File: config.mk
export PLATFORM = ihp-sg13g2
export DESIGN_NAME = counter_mod_cascade_flat
export DESIGN_NICKNAME = d
export VERILOG_FILES = /design/src/rtl/counter_mod_cascade_if.sv /design/src/rtl/counter_mod_cascade.sv /design/src/flat_wrapper.sv
export SDC_FILE = /design/constraint.sdc
export NUM_CORES = 1
export LEC_CHECK = 0
export ABC_CLOCK_PERIOD_IN_PS = 850
export BUFFER_PORTS_ARGS = -buffer_cell sg13g2_buf_2
export CAP_MARGIN = 20
export CORE_MARGIN = 22
export CORE_UTILIZATION = 49
export DETAILED_ROUTE_END_ITERATION = 10
export PLACE_DENSITY = 0.79
export SETUP_SLACK_MARGIN = 0.05
export SLEW_MARGIN = 20
export SYNTH_ARGS = -nofsm -noshare
export SYNTH_HDL_FRONTEND = slang
export SYNTH_SLANG_ARGS = --single-unit
File: constraint.sdc
create_clock -name clk -period 0.85 [get_ports clk]
set_input_delay 0.1275 -clock clk [delete_from_list [all_inputs] [get_ports clk]]
set_output_delay 0.1275 -clock clk [all_outputs]
set_load 0.05 [all_outputs]
File: src/rtl/counter_mod_cascade_if.sv
// Control/status bundle between the dispenser controller and the cascaded counter.
// The freeze signal exists only when CNTM_FREEZE_EN is defined.
interface counter_mod_cascade_if #(
   parameter int unsigned DIGITS = 2,
   parameter int unsigned DW     = 4
);
   logic                   enable;
   logic                   up_down;
   logic                   load;
   logic [DIGITS*DW-1:0]   load_value;
   logic [DIGITS*DW-1:0]   count_out;
   logic                   zero;
   logic                   tc_pulse;
   logic                   carry_out;
`ifdef CNTM_FREEZE_EN
   logic                   freeze;
`endif

   modport master (
`ifdef CNTM_FREEZE_EN
      output freeze,
`endif
      output enable, up_down, load, load_value,
      input  count_out, zero, tc_pulse, carry_out
   );

   modport slave (
`ifdef CNTM_FREEZE_EN
      input  freeze,
`endif
      input  enable, up_down, load, load_value,
      output count_out, zero, tc_pulse, carry_out
   );
endinterface

File: src/rtl/counter_mod_cascade.sv
// Cascade of DIGITS modulo-BASE digit counters (up/down, load, wrap/saturate) with a
// registered output stage. Optional output freeze is enabled by defining CNTM_FREEZE_EN.
module counter_mod_cascade #(
   parameter int unsigned DIGITS = 2,
   parameter int unsigned BASE   = 10,
   parameter int unsigned DW     = 4,
   parameter int unsigned WRAP   = 1
) (
   input  logic                  clk,
   input  logic                  reset,
   counter_mod_cascade_if.slave  bus
);
   localparam int unsigned        W     = DIGITS * DW;
   localparam int unsigned        DW1   = DW + 1;
   localparam logic [DW-1:0]      DMAX  = DW'(BASE - 1);
   localparam logic [DW1-1:0]     DBASE = DW1'(BASE);

   logic [W-1:0] cnt;
   logic [W-1:0] cnt_nxt;
   logic [W-1:0] count_q;
   logic         bnd_q;
   logic         bnd_nxt;
   logic         tc_q;
   logic         all_max;
   logic         all_zero;
   logic         at_bound;
   logic         boundary;
   logic         ripple;

   // Boundary detection on the internal count
   always_comb begin : detect_bound
      all_max  = 1'b1;
      all_zero = 1'b1;
      for (int unsigned i = 0; i < DIGITS; i++) begin
         if (cnt[i*DW +: DW] != DMAX) all_max  = 1'b0;
         if (cnt[i*DW +: DW] != '0)   all_zero = 1'b0;
      end
   end

   assign at_bound      = bus.up_down ? all_max : all_zero;
   assign boundary      = bus.enable & ~bus.load & at_bound;
   assign bus.carry_out = boundary;

   // Next internal count: load (with clamp) beats step; a digit steps only when all lower digits rolled
   always_comb begin : next_count
      cnt_nxt = cnt;
      ripple  = 1'b1;
      if (bus.load) begin
         for (int unsigned i = 0; i < DIGITS; i++) begin
            cnt_nxt[i*DW +: DW] = ({1'b0, bus.load_value[i*DW +: DW]} >= DBASE)
                                  ? DMAX : bus.load_value[i*DW +: DW];
         end
      end else if (bus.enable && !(boundary && (WRAP == 0))) begin
         for (int unsigned i = 0; i < DIGITS; i++) begin
            if (ripple) begin
               if (bus.up_down) begin
                  cnt_nxt[i*DW +: DW] = (cnt[i*DW +: DW] == DMAX) ? '0 : cnt[i*DW +: DW] + DW'(1);
               end else begin
                  cnt_nxt[i*DW +: DW] = (cnt[i*DW +: DW] == '0) ? DMAX : cnt[i*DW +: DW] - DW'(1);
               end
            end
            ripple = ripple & (bus.up_down ? (cnt[i*DW +: DW] == DMAX)
                                           : (cnt[i*DW +: DW] == '0));
         end
      end
   end

`ifdef CNTM_FREEZE_EN
   assign bnd_nxt = boundary & ~bus.freeze;
`else
   assign bnd_nxt = boundary;
`endif

   // Internal stage: count plus a pending boundary flag that travels with it
   always_ff @(posedge clk or negedge reset) begin
      if (!reset) begin
         cnt   <= '0;
         bnd_q <= 1'b0;
      end else begin
         cnt   <= cnt_nxt;
         bnd_q <= bnd_nxt;
      end
   end

   // Output stage: one cycle behind the internal stage so tc_pulse lines up with the wrapped value
   always_ff @(posedge clk or negedge reset) begin
      if (!reset) begin
         count_q <= '0;
         tc_q    <= 1'b0;
      end else begin
`ifdef CNTM_FREEZE_EN
         if (bus.freeze) begin
            tc_q <= 1'b0;
         end else begin
            count_q <= cnt;
            tc_q    <= bnd_q;
         end
`else
         count_q <= cnt;
         tc_q    <= bnd_q;
`endif
      end
   end

   assign bus.count_out = count_q;
   assign bus.tc_pulse  = tc_q;
   assign bus.zero      = (count_q == '0);
endmodule

File: src/flat_wrapper.sv
// flat-port wrapper written by rule: the top's interface ports become plain ports
module counter_mod_cascade_flat 
#(
   parameter int unsigned DIGITS = 2,
   parameter int unsigned BASE   = 10,
   parameter int unsigned DW     = 4,
   parameter int unsigned WRAP   = 1
)
  (clk, reset, bus_enable, bus_up_down, bus_load, bus_load_value, bus_count_out, bus_zero, bus_tc_pulse, bus_carry_out);
  counter_mod_cascade_if #(.DIGITS(DIGITS), .DW(DW)) bus_i ();
  input  logic clk;
  input  logic reset;
  input wire logic [$bits(bus_i.enable)-1:0] bus_enable;
  input wire logic [$bits(bus_i.up_down)-1:0] bus_up_down;
  input wire logic [$bits(bus_i.load)-1:0] bus_load;
  input wire logic [$bits(bus_i.load_value)-1:0] bus_load_value;
  output wire logic [$bits(bus_i.count_out)-1:0] bus_count_out;
  output wire logic [$bits(bus_i.zero)-1:0] bus_zero;
  output wire logic [$bits(bus_i.tc_pulse)-1:0] bus_tc_pulse;
  output wire logic [$bits(bus_i.carry_out)-1:0] bus_carry_out;
  assign bus_i.enable = bus_enable;
  assign bus_i.up_down = bus_up_down;
  assign bus_i.load = bus_load;
  assign bus_i.load_value = bus_load_value;
  assign bus_count_out = bus_i.count_out;
  assign bus_zero = bus_i.zero;
  assign bus_tc_pulse = bus_i.tc_pulse;
  assign bus_carry_out = bus_i.carry_out;
  counter_mod_cascade #(.DIGITS(DIGITS), .BASE(BASE), .DW(DW), .WRAP(WRAP)) u_core (.clk(clk), .reset(reset), .bus(bus_i));
endmodule
# --- Word level (Yosys, flattened, before mapping) ---
# Index checks and enable logic that the tools add are counted.
op_classes:
  addsub: 4
  multipliers: 0
  n_div: 0
  n_lt_le_gt_ge: 2
  eq_ne: 4
  n_shift: 0
  muxes: 17
  bitwise_logic: 3
  reduce_logical: 8
op_table:
  columns: ["operator", "n"]
  rows:
  - ["4-bit two-way mux", 9]
  - ["8-bit two-way mux", 2]
  - ["4-bit by 1-bit adder with 4-bit output, second input constant", 2]
  - ["4-bit == test, second input constant", 2]
  - ["4-bit greater-or-equal comparator, second input constant", 2]
  - ["4-bit zero test", 2]
  - ["8-bit zero test", 1]
  - ["4-bit != test, second input constant", 2]
  - ["4-bit nonzero test", 2]
  - ["4-bit by 1-bit subtractor with 4-bit output, second input constant", 2]
  - ["1-bit two-way mux", 6]
  - ["2-bit nonzero test", 2]
  - ["1-bit AND", 2]
  - ["2-bit AND reduction", 1]
  - ["1-bit inverter", 1]
totals:
  regBits: 18
  latch_bits: 0
  ram_bits: 0
  rom_bits: 0
  input_bits: 13
  output_inout_bits: 11
  word_cells: 43
  mem_count: 0

# --- Depth between registers and ports, before layout ---
depth:
  word_depth: 6
  ltp_mapped: 6
  ltp_nobuf: 5

# --- Worst setup path before layout ---
# Ideal clock, no wire load.
synth_timing:
  path_kind: "register -> register"
  from: "reg u_core.cnt[0]"
  to: "reg u_core.bnd_q"
  setup_time_ns: 0.338
  arrival_ns: 1.310
  required_time_ns: 0.512
  setup_slack_ns: -0.798
  path_stages_with_launch: 6
  path_buffers: 1
  period_less_slack_ns: 1.648
  cell_sequence: "dfrbpq_1 -> buf_16 -> and2_2 -> and3_1 -> a22oi_1 -> nor4_1"
synth_between:
  elab_chain_len: 5
  elab_cells_between_ends: 8
  classes_between: "eq/ne: 1; mux: 5; bitwise: 1; reduce/logical: 1"
synth_lines:
  columns: ["element", "line", "text"]
  rows:
  - ["start, declared", "counter_mod_cascade.sv:18", "logic [W-1:0] cnt;"]
  - ["start signal, assigned", "counter_mod_cascade.sv:80", "cnt <= cnt_nxt;"]
  - ["4-bit != test / 4-bit nonzero test (equally long branches)", "counter_mod_cascade.sv:35, counter_mod_cascade.sv:36", null]
  - ["1-bit two-way mux, on equally long branches (2 in series)", "counter_mod_cascade.sv:35, counter_mod_cascade.sv:36", null]
  - ["1-bit two-way mux *", "counter_mod_cascade.sv:40", "assign at_bound = bus.up_down ? all_max : all_zero;"]
  - ["1-bit AND *", "counter_mod_cascade.sv:41", "assign boundary = bus.enable & ~bus.load & at_bound;"]
  - ["net bus_carry_out", "flat_wrapper.sv:20", "output wire logic [$bits(bus_i.carry_out)-1:0] bus_carry_out;"]
  - ["end signal, assigned", "counter_mod_cascade.sv:81", "bnd_q <= bnd_nxt;"]
  - ["end, declared", "counter_mod_cascade.sv:21", "logic bnd_q;"]
# The timed path passes the listed nets; every way through them passes the cells marked *.
# A chain may end at the register's enable or synchronous reset.

# --- Worst setup path in the final report ---
layout_timing:
  from: "reg u_core.cnt[0]"
  to: "out bus_carry_out"
layout_between:
  elab_chain_len: 5
  elab_cells_between_ends: 8
  classes_between: "eq/ne: 1; mux: 5; bitwise: 1; reduce/logical: 1"
layout_lines:
  columns: ["element", "line"]
  rows:
  - ["4-bit != test / 4-bit nonzero test (equally long branches)", "counter_mod_cascade.sv:35, counter_mod_cascade.sv:36"]
  - ["1-bit two-way mux, on equally long branches (2 in series)", "counter_mod_cascade.sv:35, counter_mod_cascade.sv:36"]
  - ["1-bit two-way mux *", "counter_mod_cascade.sv:40"]
  - ["1-bit AND *", "counter_mod_cascade.sv:41"]
  - ["end, declared", "flat_wrapper.sv:20"]
# Mark *: on every way between the ends. The rest lies on a longest branch, timed or not.

==> impl_metrics.csv <==
group,metric,value,unit
global_routing,grt_pass1_vias,1012,
synth,syn_inst,112,
die,num_rows,16,
power,leakage,97.3,nW
worst_hold_path,min_from,"bus_load_value[6]",
clocking,holdBufCountCts,0,
die,taps,0,
die,start_util,0.510,
clocking,cts_sinks,18,
sta,setup_tns,-1260,ps
clocking,numCtsBuffers,5,
worst_setup_path,startpoint_type,"flop",
die,dieHeight,106,um
routing,first_pass_iters,4,
worst_hold_path,holdPathEnd,"u_core.cnt[6]",
sta,period_needed,1130,ps
synth,syn-cell-area,1910,um2
clocking,cts_tree,"built",
die,core_area,3740,um2
layout,finalNetCount,186,
worst_setup_path,crit_required,720,ps
outcome,violations,"setup timing",
die,die_w,106,um
place,place_hpwl,3.01,mm
worst_setup_path,timing.rr.start,"u_core.cnt[0]",
worst_setup_path,path_cells,"and2_2 > and3_1 > a22oi_1 > nor4_2 > buf_8",
layout,utilization,0.659,
layout,drive_above_1_share,0.351,
synth,ys.warnings.count,1,
global_routing,grt_pass1_wl,6.34,mm
die,ios,24,
routing,drt-total-wl,3.89,mm
clocking,cts_root_buffer,"buf_2",
sta,final.setup.worst_slack,-279,ps
worst_hold_path,hold_class,"in2reg",
synth,ys_types,31,
layout,syn_to_final_growth,29.2,%
worst_setup_path,crit_buf_inv,1,
synth,ys_seq_area_frac,0.462,
layout,n_antenna_cell,0,
synth,synth_nets,125,
power,ir_worst_vdd,5.86,mV
clocking,cts_buffer_depth,2,
routing,via_per_inst,5.67,
worst_setup_path,slowest_stage,"dfrbpq_2",
routing,vias,986,
worst_setup_path,crit_fanout,2,
worst_setup_path,cpPeakStageDelay,200,ps
synth,synth-main-ff-cell,"dfrbpq_1",
sta,timing.hold.ws,106,ps
worst_setup_path,crit_path_end_kind,"output port",
clocking,htreeDepth,2,
layout,fillers,186,
synth,avgSynthCellArea,17.1,um2
sta,finalHoldViolCount,0,
clocking,clk_pin_slew,70,ps
global_routing,grt_max_degree,9,
clocking,insertion_delay,200,ps
routing,ant_nets,0,
worst_hold_path,hold_depth,3,
worst_setup_path,reg2reg_to,"u_core.cnt[7]",
sta,fmax,0.885,GHz
sta,drv_fanout,0,
routing,routedWlPerCell,22.3,um
worst_setup_path,crit_family,"simple AND/OR/NAND/NOR gates",
sta,worst_slew_pin_slew,168,ps
sta,period_share,1.33,
worst_setup_path,reg2reg_slack,-180,ps
global_routing,antenna_found_initial,0,
die,die-area,11300,um2
job,max_cap_viol_count,0,
sta,fin_worst_skew,18.3,ps
sta,relSlewSlack,0.933,
global_routing,overflow,0,
routing,drtIter0Drc,55,
sta,finalSetupViolations,10,
worst_setup_path,reg2reg_depth,8,
outcome,outcome,"finished with violations",
worst_setup_path,cp.arrival,1000,ps
synth,ys_ff_latch,18,
place,numPortBuffers,23,
sta,drv_slew,0,
worst_setup_path,crit_type,"reg2out",
place,place_congestion,0.510,
power,power_density,886,nW/um2
routing,drc,0,
global_routing,grtUsageTotal,0.0522,
sta,rsz0062_at_grt,"yes",
[cells in the mapped netlist (2+ instances only)]
cell type  number  area (um2)
nor3_1          3        27.2
and2_1          3        27.2
a221oi_1        2        29.0
buf_8           3        70.8
nand2b_1        8        72.6
or2_1           5        45.4
mux2_1          3        54.4
a21oi_1         6        54.4
nand2_1         6        43.5
dfrbpq_1       18         882
inv_1           3        16.3
nor2_1          9        65.3
a22oi_1         9        97.6
o21ai_1        12         109
xnor2_1         4        58.1
nor4_1          3        32.7
[sequential cells by signal, summed over array words and instances (netlist names)]
name                  flops
u_core.cnt                8
u_core.bus.count_out      8
u_core.bus.tc_pulse       1
u_core.bnd_q              1
[per-layer routing]
layer	routed length, um	vias to the layer above	track usage	share of wire
Metal1	-	531	-	-
Metal5	0	-	0	0
Metal3	1650	26	0.0754	0.42
Metal2	2150	429	0.141	0.55
Metal4	87	0	0.00133	0.022
[worst register-to-register path: stages (launching register included)]
cell	delay (ps)
dfrbpq_2	200
buf_2	90
nor3_2	100
buf_1	90
buf_2	70
a21oi_2	40
or2_1	150
a22oi_1	90
mux2_1	110
[repair_timing]
action | 4_1_cts | 5_1_grt
gates resized for setup | 11 | 4
pin swaps | 8 | 5
setup buffers | 19 | 0
setup endpoints to repair | 10 | 10
[logic make-up after synthesis]
| kind of cell | after synthesis | synth area share |
|---|---|---|
| and+or+nand+nor | 46 | 0.226 |
| buffers and inverters | 10 | 0.0874 |
| xor gates and xnor gates | 4 | 0.0304 |
| AOI/OAI and AO/OA | 31 | 0.166 |
| DFF | 18 | 0.462 |
| muxes | 3 | 0.0285 |
[where the power goes]
group,switching [mW],internal [mW]
combinational,0.310,0.248
sequential,0.0503,1.25
clock,0.194,0.137
[layout make-up]
type | instances | area (um2) | share of cell area
clock buffer | 6 | 52.6 | 0.0213
sequential | 18 | 891 | 0.361
multi-input combinational | 84 | 913 | 0.370
timing repair buffer | 60 | 575 | 0.233
inverter | 4 | 27.2 | 0.0110
clock inverter | 2 | 10.9 | 0.00441
[cells in the final DEF, fill, tap and decap left out, types with 2 or more instances in the layout]
master	synthesis	layout
inv_1	3	5
dfrbpq_2	0	5
nor2_1	9	8
dfrbpq_1	18	13
a21oi_1	6	5
o21ai_1	12	12
nor2_2	1	2
or2_1	5	5
xnor2_1	4	4
buf_1	0	24
buf_2	1	37
nand2_1	6	6
and2_1	3	2
nor3_1	3	2
a221oi_1	2	2
mux2_1	3	3
a21oi_2	1	2
nor3_2	1	2
buf_8	3	5
and2_2	1	2
a22oi_1	9	9
nand2b_1	8	8
nor4_2	1	4
[worst max-delay path by stage]
stage | from | endpoint | slack, ps | cells past startpoint
finish | u_core.cnt[0] | bus_carry_out | -280 | 5
global route | u_core.cnt[0] | bus_carry_out | -350 | 5
floorplan | u_core.cnt[0] | u_core.bnd_q | -400 | 5
global placement | bus_up_down | bus_carry_out | -80 | 6
detailed placement | bus_up_down | bus_carry_out | -140 | 6
CTS | u_core.cnt[0] | bus_carry_out | -270 | 5
[through the flow]
| stage | setup slack, ps | cell area, um2 | cells | total power [mW] |
|---|---|---|---|---|
| 3_5_place_dp | -140 | 2280 | 161 | 1.83 |
| 3_3_place_gp | -84.9 | 2280 | 161 | 1.81 |
| 6_report | -279 | 2470 | 174 | 2.19 |
| 5_1_grt | -346 | 2470 | 174 | 2.28 |
| 2_1_floorplan | -399 | 1930 | 112 | 1.66 |
| 4_1_cts | -266 | 2470 | 177 | 2.18 |
No activity file was read; power rests on OpenSTA's default activity.
